--- src/rtl/accumulator_datapath_pkg.sv ---
// Shared encodings for the accumulator CPU datapath and its control unit.
// Opcodes, internal bus selects and ALU operation select.
package accumulator_datapath_pkg;

  localparam logic [2:0] OP_LOAD   = 3'd0;
  localparam logic [2:0] OP_STORE  = 3'd1;
  localparam logic [2:0] OP_ADD    = 3'd2;
  localparam logic [2:0] OP_SUB    = 3'd3;
  localparam logic [2:0] OP_JUMP   = 3'd4;
  localparam logic [2:0] OP_JUMPEQ = 3'd5;

  typedef enum logic [1:0] {
    BUS_MEM = 2'd0,
    BUS_DR  = 2'd1,
    BUS_PC  = 2'd2,
    BUS_AC  = 2'd3
  } bus_sel_e;

  typedef enum logic {
    ALU_ADD = 1'b0,
    ALU_SUB = 1'b1
  } alu_op_e;

endpackage

--- src/rtl/datapath_alu.sv ---
// Combinational add/sub unit; carry is the add carry-out or the subtract borrow.
module datapath_alu
  import accumulator_datapath_pkg::*;
#(
  parameter int DATA_W = 8
) (
  input  logic [DATA_W-1:0] a,
  input  logic [DATA_W-1:0] b,
  input  logic              op,
  output logic [DATA_W-1:0] result,
  output logic              carry,
  output logic              zero
);

  logic [DATA_W:0] ext;

  // One extra bit: for subtraction it goes high exactly when a < b unsigned.
  always_comb begin
    if (alu_op_e'(op) == ALU_SUB) ext = {1'b0, a} - {1'b0, b};
    else                          ext = {1'b0, a} + {1'b0, b};
  end

  assign result = ext[DATA_W-1:0];
  assign carry  = ext[DATA_W];
  assign zero   = (ext[DATA_W-1:0] == '0);

endmodule

--- src/rtl/accumulator_datapath.sv ---
// Register-transfer datapath (AR, DR, PC, AC, IR, bus mux, ALU) of the accumulator CPU.
// Define DATAPATH_CARRY_EN to add the C (carry/borrow) flag output.
module accumulator_datapath
  import accumulator_datapath_pkg::*;
#(
  parameter  int DATA_W   = 8,
  parameter  int PC_RESET = 0,
  localparam int ADDR_W   = DATA_W - 3
) (
  input  logic              CLK,
  input  logic              RST,
  input  logic              ARLoad,
  input  logic              DRLoad,
  input  logic              PCLoad,
  input  logic              ACLoad,
  input  logic              IRLoad,
  input  logic              ALUSel,
  input  logic              PCInc,
  input  logic              memRW,
  input  logic [1:0]        BusSel,
  output logic [2:0]        IR,
  output logic              Z,
  output logic [ADDR_W-1:0] MemAddr,
  output logic [DATA_W-1:0] MemWdata,
  input  logic [DATA_W-1:0] MemRdata,
  output logic              MemWE
`ifdef DATAPATH_CARRY_EN
  ,
  output logic              C
`endif
);

  logic [ADDR_W-1:0] ar_q, ar_d, pc_q, pc_d;
  logic [DATA_W-1:0] dr_q, dr_d, ac_q, ac_d;
  logic [2:0]        ir_q, ir_d;
  logic [DATA_W-1:0] bus;
  logic [DATA_W-1:0] alu_result;
  logic              alu_carry, alu_zero;

  always_comb begin
    unique case (bus_sel_e'(BusSel))
      BUS_MEM: bus = MemRdata;
      BUS_DR:  bus = dr_q;
      BUS_PC:  bus = {{(DATA_W-ADDR_W){1'b0}}, pc_q};
      BUS_AC:  bus = ac_q;
    endcase
  end

  datapath_alu #(.DATA_W(DATA_W)) u_alu (
    .a      (ac_q),
    .b      (dr_q),
    .op     (ALUSel),
    .result (alu_result),
    .carry  (alu_carry),
    .zero   (alu_zero)
  );

  // NOTE: every _d starts as its _q so an un-strobed path holds state and no latch is inferred.
  always_comb begin
    ar_d = ar_q;
    dr_d = dr_q;
    pc_d = pc_q;
    ac_d = ac_q;
    ir_d = ir_q;
    if (ARLoad) ar_d = bus[ADDR_W-1:0];
    if (DRLoad) dr_d = bus;
    if (IRLoad) ir_d = bus[DATA_W-1:DATA_W-3];
    if (PCLoad)     pc_d = bus[ADDR_W-1:0];
    else if (PCInc) pc_d = pc_q + ADDR_W'(1);
    // LOAD and ADD share strobes; only the latched opcode tells them apart.
    if (ACLoad) ac_d = (ir_q == OP_LOAD) ? bus : alu_result;
  end

  // NOTE: state flops use non-blocking assignment so every load samples the pre-edge bus.
  always_ff @(posedge CLK or posedge RST) begin
    if (RST) begin
      ar_q <= '0;
      dr_q <= '0;
      pc_q <= ADDR_W'(PC_RESET);
      ac_q <= '0;
      ir_q <= '0;
    end else begin
      ar_q <= ar_d;
      dr_q <= dr_d;
      pc_q <= pc_d;
      ac_q <= ac_d;
      ir_q <= ir_d;
    end
  end

`ifdef DATAPATH_CARRY_EN
  logic c_q, c_d;

  always_comb begin
    c_d = c_q;
    if (ACLoad && (ir_q != OP_LOAD)) c_d = alu_carry;
  end

  always_ff @(posedge CLK or posedge RST) begin
    if (RST) c_q <= 1'b0;
    else     c_q <= c_d;
  end

  assign C = c_q;
  logic unused_alu;
  assign unused_alu = alu_zero;
`else
  logic unused_alu;
  assign unused_alu = alu_carry ^ alu_zero;
`endif

  assign IR       = ir_q;
  assign Z        = (ac_q == '0);
  assign MemAddr  = ar_q;
  assign MemWdata = bus;
  assign MemWE    = memRW;

endmodule

--- config.mk ---
export PLATFORM = asap7
export DESIGN_NAME = accumulator_datapath
export DESIGN_NICKNAME = d
export VERILOG_FILES = /design/src/rtl/accumulator_datapath_pkg.sv /design/src/rtl/datapath_alu.sv /design/src/rtl/accumulator_datapath.sv
export SDC_FILE = /design/constraint.sdc
export NUM_CORES = 1
export LEC_CHECK = 0
export BUFFER_PORTS_ARGS = -buffer_cell BUFx2_ASAP7_75t_R
export CORE_ASPECT_RATIO = 1.5
export CORE_MARGIN = 2.5
export CORE_UTILIZATION = 35
export CORNER = TC
export DETAILED_ROUTE_END_ITERATION = 8
export PLACE_DENSITY = 0.51
export RECOVER_POWER = 100
export SLEW_MARGIN = 10
export SYNTH_ARGS = -nofsm -noshare
export SYNTH_HDL_FRONTEND = slang
export SYNTH_SLANG_ARGS = --single-unit
--- constraint.sdc ---
# times in ps, capacitances in fF
create_clock -name CLK -period 540 [get_ports CLK]
set_clock_uncertainty 15 [all_clocks]
set_input_delay 81 -clock CLK [delete_from_list [all_inputs] [get_ports CLK]]
set_output_delay 81 -clock CLK [all_outputs]
set_load 1 [all_outputs]
==> results of run 1 <==
registers in the layout, indices dropped and copies added (netlist names):
signal	cells
pc_q	5
IR	3
ac_q	8
dr_q	8
MemAddr	5
metrics by stage:
stage          setup slack, ps  hold slack, ps  cells   util  power [W]
2_1_floorplan              114            45.4    285      -   0.000273
3_3_place_gp              80.7            50.9    388  0.413   0.000290
3_5_place_dp              74.5            52.1    388  0.413   0.000290
4_1_cts                   96.5            38.3    396  0.423   0.000347
5_1_grt                   81.5            36.6    396  0.423   0.000360
6_report                  96.4            39.5    396  0.423   0.000344
final cells by class:
cell class                      instances  area [um2]  area share
Inverter                               29        1.27      0.0325
Tap cell                               86        2.51      0.0643
Multi-Input combinational cell        180        19.4       0.498
Tie cell                               29        1.27      0.0325
Sequential cell                        29        11.0       0.282
Timing Repair Buffer                   35        2.55      0.0654
Clock buffer                            8       0.991      0.0254
worst reg2reg max path: stages (launching register included):
cell and delay (ps):
DFFASRHQNx1 91, OR2x4 45, XNOR2x2 38, FAx1 34, INVx1 23, FAx1 40
MAJx2 40, AO221x1 29, AND3x2 30, XNOR2x1 22, AO21x2 21
synth_stat cells, types with 2 or more instances:
cell	instances	area share
XNOR2x2	5	0.024
NAND2x1	21	0.055
OAI21x1	7	0.024
BUFx6f	5	0.022
XOR2x2	7	0.033
INVx1	29	0.038
MAJx2	4	0.016
AO221x1	2	0.0087
DFFASRHQNx1	29	0.33
FAx1	2	0.012
OA211x2	10	0.035
OR3x1	8	0.021
BUFx2	10	0.022
AND3x1	7	0.018
OA21x2	13	0.040
AND2x2	11	0.029
OR2x2	4	0.010
BUFx4	2	0.0061
NOR2x1	19	0.050
AO21x1	31	0.081
AO22x1	4	0.016
AOI21x1	7	0.024
metal layers:
layer  up-vias  GRT usage  part of all wire
M1         932          -                 -
M2        1355     0.0833              0.36
M3          89     0.0922              0.52
M4          37     0.0183             0.069
M5           2     0.0157             0.046
M6           0   0.000282                 0
M7           -          0                 0
path summary, 6_finish.rpt:
kind                            startpoint  endpoint  slack (ps)  cells past startpoint
worst max register to register     dr_q[0]   ac_q[7]          96                     10
worst min-delay path                PCLoad   pc_q[2]          40                      2
worst min register to register     ac_q[1]   ac_q[1]          52                      1
max in group asynchronous              RST   ac_q[4]         394                      2
worst max-delay path               dr_q[0]   ac_q[7]          96                     10
min in group asynchronous              RST   ac_q[1]          74                      2
cell families (layout without fill, tap and decap cells):
kind of cell,after synthesis,in the layout,share of synthesized area
XOR/XNOR,14,14,0.0679
buffers and inverters,47,72,0.0909
AND/OR/NAND/NOR,78,78,0.216
flip-flops,29,29,0.328
other,1,29,0.00130
AO/OA/AOI/OAI,82,82,0.268
adder cells (fa/ha/maj),6,6,0.0278
where the power goes:
group	total (W)	switching, W	internal, W
registers	0.000110	0.0000292	0.0000808
clock network	0.0000561	0.0000222	0.0000339
logic	0.000177	0.0000785	0.0000989
==> metrics, run 1 <==
Final min period 444 ps; Crit Path Class reg -> reg; relative slew slack 0.214; Wirelength per Cell 1.93 um; PwrDens 8810 nW/um2; critical path fanouts, max 9; Die Ht 17.0 um; M2 WL 276 um; Post-route DRC 0; Syn Area/Cell 0.130 um2; initial drt markers 62; final setup TNS 0 ps; 1st-pass router iterations 4; Cell Chain, Critical Path OR2x4 > XNOR2x2 > FAx1 > INVx1 > FAx1 > MAJx2 > AO221x1 > AND3x2 > XNOR2x1 > AO21x2; H-tree depth 2; WP data arrival 466 ps; Worst-path clk slew 20 ps; Mapped Area 33.5 um2; DIE AREA 221 um2; cell family with most CP delay adder cells; vias 2415; Syn Inst Count 257; CTS Hold Bufs 0; nature of the critical path endpoint flop; TritonCTS Buffers 5; Final Hold Viols 0; actual slew at the worst max-slew pin 252 ps; DR WL M3 397 um; area grow syn2layout 16.4%; Overall Global Routing Usage 0.0433; pin count of the biggest net entering global routing 30; die width 13.0 um; worst hold path type in -> reg; cts repair resizes 0; final period utilization 0.822; ys async rst share 1.00; Post-CTS Setup Inserts 0; CP max-delay cell DFFASRHQNx1; crit-path max cell delay 91 ps; core area 92.2 um2; Worst setup SP type flop; Clock Latency Late Sink 54 ps; RSZ-0062 raised after global routing false; first-pass GRT wire length 1.21 mm; root buf cell BUFx4; clk buf depth 2; #FFs+latches synth 29; post-route cell area 39.0 um2; Final setup viols 0; initial core utilization 0.364; P_leak 23.9 nW; clk sink count 29; Final Max Tran Viols 0; fill count 542; synth warn 1; vias in the first global route 2288; sequential fraction of the synthesis area 0.328; leading cell type in the layout, fill and taps excluded BUFx2; CP Buf/Inv Count 1; residual overflow from global routing 0; n_diodes 0; post-synth cell types 42; Routed WL 764 um; fmax 2250 MHz; wire length on M4 53 um; Placed Area 38.0 um2; cell mode on critical path FAx1; CP required 562 ps; Routed Antenna Nets 0; Primary FF master, synth DFFASRHQNx1; most frequent cells in the layout BUFx2 (36), AO21x1 (31), DFFASRHQNx1 (29), TIEHIx1 (29), INVx1 (29); Vias/cell 6.10; share of post-route cells with drive strength above 1 0.342; GP Congestion 0.563; # IOs 38; final HPWL from detailed placement 601 um; status completed; CTS tree built; IO buf count 35; Nets 331; maximum vdd drop 1.88 mV; Core Rows 43; max cap viols 0
No activity file was read; power rests on OpenSTA's default activity.
==> inputs of run 2 (changes only) <==
clock period = 430 ps   (was 540 ps; I/O delays follow)
==> metrics, run 2 (synthesized netlist as in run 1, its figures left out) <==
final HPWL from detailed placement 616 um; RSZ-0062 raised after global routing false; biggest regs ac_q (8), dr_q (8); pin count of the biggest net entering global routing 30; initial drt markers 36; PwrDens 10800 nW/um2; die width 13.0 um; Worst-path clk slew 19 ps; clk buf depth 2; DIE AREA 221 um2; vias in the first global route 2235; Cell Chain, Critical Path OR2x4 > XNOR2x2 > FAx1 > INVx1 > FAx1 > MAJx2 > AO221x1 > AND3x2 > XNOR2x1 > AO21x2; Final setup viols 0; maximum vdd drop 2.46 mV; fill count 528; Final min period 395 ps; final setup TNS 0 ps; Final Hold Viols 0; leading cell type in the layout, fill and taps excluded BUFx2; Final Max Tran Viols 0; clk sink count 29; CP required 453 ps; nature of the critical path endpoint flop; cell mode on critical path FAx1; CP max-delay cell DFFASRHQNx1; P_leak 23.9 nW; 1st-pass router iterations 2; Nets 335; cell family with most CP delay adder cells; relative slew slack 0.188; area grow syn2layout 16.7%; CP Buf/Inv Count 1; wire length on M4 57 um; first-pass GRT wire length 1.18 mm; Core Rows 43; Overall Global Routing Usage 0.0432; TritonCTS Buffers 5; DR WL M3 413 um; WP data arrival 418 ps; Routed Antenna Nets 0; H-tree depth 2; max cap viols 0; residual overflow from global routing 0; non-filler cells, final 399; critical path fanouts, max 2; core area 92.2 um2; root buf cell BUFx4; Clock Latency Late Sink 54 ps; GP Congestion 0.533; final period utilization 0.918; cts repair resizes 0; status completed; M2 WL 271 um; Post-Place Cells 392; Die Ht 17.0 um; Routed WL 780 um; IO buf count 35; Post-route DRC 0; CTS Hold Bufs 0; share of post-route cells with drive strength above 1 0.345; vias 2421; actual slew at the worst max-slew pin 260 ps; n_diodes 0; Vias/cell 6.07; worst hold path type in -> reg; initial core utilization 0.364; # IOs 38; crit-path max cell delay 60 ps; most frequent cells in the layout BUFx2 (37), AO21x1 (31), DFFASRHQNx1 (29), TIEHIx1 (29), INVx1 (29); Crit Path Class reg -> reg; CTS tree built; Wirelength per Cell 1.95 um; Worst setup SP type flop; Post-CTS Setup Inserts 0; fmax 2530 MHz
-- run 2: changes by cell type in the layout (fill, tap and decap cells not counted) --
| cell | delta |
|---|---|
| BUFx3 | +3 |
| BUFx2 | +1 |
| BUFx10 | -2 |
| BUFx8 | +1 |
| AND4x1 | +1 |
| AND4x2 | -1 |
-- run 2: path summary, 6_finish.rpt --
check	startpoint	to	slack (ps)	depth (start not counted)
worst max-delay path	dr_q[0]	ac_q[7]	35	10
worst min-delay path	PCLoad	pc_q[3]	24	2
worst max register to register	dr_q[0]	ac_q[7]	35	10
worst min register to register	ac_q[1]	ac_q[1]	51	1
max in group asynchronous	RST	MemAddr[4]	297	2
min in group asynchronous	RST	ac_q[0]	58	2
-- run 2: metrics by stage --
step | util | total power (W) | setup slack [ps] | hold WS [ps] | area [um2]
2_1_floorplan | - | 0.000343 | 20.3 | 45.4 | 34.7
3_3_place_gp | 0.416 | 0.000368 | 20.2 | 51.4 | 38.4
3_5_place_dp | 0.416 | 0.000368 | 16.8 | 51.5 | 38.4
4_1_cts | 0.425 | 0.000427 | 34.6 | 23.0 | 39.1
5_1_grt | 0.424 | 0.000441 | 22.3 | 22.2 | 39.1
6_report | 0.424 | 0.000422 | 35.1 | 23.8 | 39.1
-- run 2: metal layers --
layer	GRT usage	up-vias
M1	-	940
M2	0.0804	1341
M3	0.0926	104
M4	0.0186	34
M5	0.0176	2
M6	0.000282	0
M7	0	-
-- run 2: report_power, final --
group | switching (W) | internal (W)
Clock | 0.0000272 | 0.0000310
Sequential | 0.0000349 | 0.000102
Combinational | 0.000102 | 0.000126
Total | 0.000164 | 0.000258
-- run 2: area by class of cell --
type                       count  area (um2)  share of cell area
inverter                      29        1.27              0.0324
tap                           86        2.51              0.0641
multi-input combinational    180        19.4               0.497
timing repair buffer          39        2.89              0.0738
tie                           29        1.27              0.0324
sequential                    29        11.0               0.281
clock buffer                   7       0.758              0.0194
==> inputs of run 3 (changes only) <==
--- a/config.mk
+++ b/config.mk
@@ -7,2 +7,3 @@
 export LEC_CHECK = 0
+export ABC_AREA = 1
 export BUFFER_PORTS_ARGS = -buffer_cell BUFx2_ASAP7_75t_R
@@ -13,2 +14,3 @@
 export DETAILED_ROUTE_END_ITERATION = 8
+export GPL_ROUTABILITY_DRIVEN = 0
 export PLACE_DENSITY = 0.51
==> constraint.sdc (replaced) <==
# times in ps, capacitances in fF
create_clock -name CLK -period 430 [get_ports CLK]
set_clock_uncertainty 15 [all_clocks]
set_input_delay 21.5 -clock CLK [delete_from_list [all_inputs] [get_ports CLK]]
set_output_delay 21.5 -clock CLK [all_outputs]
set_load 1 [all_outputs]
==> metrics, run 3 <==
CP Depth 14; CP Buf/Inv Count 3; vias in the first global route 2446; 1st-pass router iterations 3; cell family with most CP delay compound AO/OA/AOI/OAI gates; Routed WL 860 um; actual slew at the worst max-slew pin 108 ps; grt M3 use 0.102; RR Endpoint ac_q[7]; synth warn 1; cts repair resizes 0; clk buf depth 2; most crowded layer after global routing M3; wire length on M4 58 um; M2 WL 291 um; DIE AREA 226 um2; first-pass GRT wire length 1.32 mm; # IOs 38; status completed; Placed Area 39.7 um2; Post-Place Cells 424; final setup TNS 0 ps; Post-route DRC 0; final HPWL from detailed placement 681 um; n_diodes 0; CTS tree built; Worst setup startpoint dr_q[0]; Primary FF master, synth DFFASRHQNx1; Final min period 397 ps; top cells by area, synth DFFASRHQNx1 (32%), AO21x1 (8.3%), NOR2x1 (8.3%); Final Max Tran Viols 0; initial drt markers 31; die width 13.1 um; M2 Usage GRT 0.0827; maximum vdd drop 2.30 mV; Vias/cell 5.91; most frequent cells in the layout BUFx2 (55), INVx1 (53), NOR2x1 (33), AO21x1 (33); H-tree depth 2; worst hold slack 2.98 ps; reg-to-reg startpoint dr_q[0]; #FFs+latches synth 29; most numerous cell in the Yosys netlist INVx1; Die Ht 17.2 um; commonest cells in the netlist INVx1 (53), AO21x1 (33), NOR2x1 (33), DFFASRHQNx1 (29), OAI21x1 (19); sequential fraction of the synthesis area 0.317; final period utilization 0.924; cell mode on critical path INVx1; critical path fanouts, max 6; Clock Latency Late Sink 55 ps; leading cell type in the layout, fill and taps excluded BUFx2; post-synth cell types 35; Mapped Area 34.7 um2; P_leak 26.0 nW; Worst-path clk slew 20 ps; non-filler cells, final 449; Core Rows 44; Cell Chain, Critical Path AOI21x1 > INVx1 > AO21x1 > OA21x2 > FAx1 > INVx1 > FAx1 > INVx1 > NAND3x1 > OAI21x1 > AOI21x1 > AND2x2 > OAI21x1 > NAND2x1; crit-path max cell delay 83 ps; share of post-route cells with drive strength above 1 0.255; clk sink count 29; root buf cell BUFx4; pin count of the biggest net entering global routing 30; TritonCTS Buffers 5; Reg2Reg Setup Slack 33 ps; nature of the critical path endpoint flop; worst reg2reg path depth 14; Nets 382; CP required 454 ps; PwrDens 11400 nW/um2; CP max-delay cell DFFASRHQNx1; Syn Inst Count 288; vias 2655; relative slew slack 0.663; initial core utilization 0.363; core area 95.6 um2; max cap viols 0; ys async rst share 1.00; Final setup viols 0; total chip power 0.000479 W; Crit Path Class reg -> reg; CP Capture Point ac_q[7]; DR WL M3 465 um; fmax 2520 MHz; cell taking the most area after synthesis DFFASRHQNx1; Post-CTS Setup Inserts 0; area grow syn2layout 20.8%; WP data arrival 421 ps; post-route cell area 41.9 um2; Final Hold Viols 0; share of the synthesized area in the top cell type 0.317; Overall Global Routing Usage 0.0462; residual overflow from global routing 0; Syn Area/Cell 0.121 um2; grt M4 use 0.0193; IO buf count 35; Routed Antenna Nets 0; CTS Hold Bufs 12; biggest regs ac_q (8), dr_q (8); worst hold path type in -> async; Wirelength per Cell 1.92 um; RSZ-0062 raised after global routing false; Worst setup SP type flop
-- run 3: metrics by stage --
stage                     utilization  setup WS [ps]
after global placement          0.416           35.1
after floorplan                     -           5.97
after detailed placement        0.416           28.5
after CTS                       0.435           29.8
final                           0.439           32.7
after global routing            0.439           10.9
-- run 3: cell type report --
cell class / count / area (um2)
fill: 593 / 53.6
inverter: 54 / 2.38
tap: 88 / 2.57
sequential: 29 / 11.0
timing repair buffer: 57 / 4.18
tie: 29 / 1.27
multi-input combinational: 184 / 19.6
clock inverter: 1 / 0.0875
clock buffer: 7 / 0.919
-- run 3: tightest hold or removal path, stage by stage --
cell and delay (ps):
BUFx2 15, BUFx2 17, BUFx2 17, INVx1 10, BUFx2 21
-- run 3: layer usage --
metal | vias to the layer above | share of wire
M1 | 1029 | -
M2 | 1514 | 0.34
M3 | 83 | 0.54
M4 | 27 | 0.067
M5 | 2 | 0.051
M6 | 0 | 0
M7 | - | 0
-- run 3: cell families after synthesis --
family | share of synthesized area
AO/OA/AOI/OAI | 0.277
XOR/XNOR | 0.0428
adder cells (fa/ha/maj) | 0.0118
buffers and inverters | 0.119
flip-flops | 0.317
other | 0.00126
AND/OR/NAND/NOR | 0.232
-- run 3: worst min-delay path by stage --
stage	start	end	slack, ps	cells after the start
after floorplan	IRLoad	IR[0]	14	1
after global placement	memRW	MemWE	28	0
after detailed placement	memRW	MemWE	28	0
after CTS	ARLoad	MemAddr[4]	2	3
after global routing	ARLoad	MemAddr[4]	1	3
final	RST	MemAddr[2]	3	5
-- run 3: power by group --
part | switching [W] | internal (W) | total (W)
Combinational | 0.000149 | 0.000120 | 0.000269
Sequential | 0.0000350 | 0.000102 | 0.000137
Clock | 0.0000312 | 0.0000415 | 0.0000727
Total | 0.000216 | 0.000264 | 0.000479
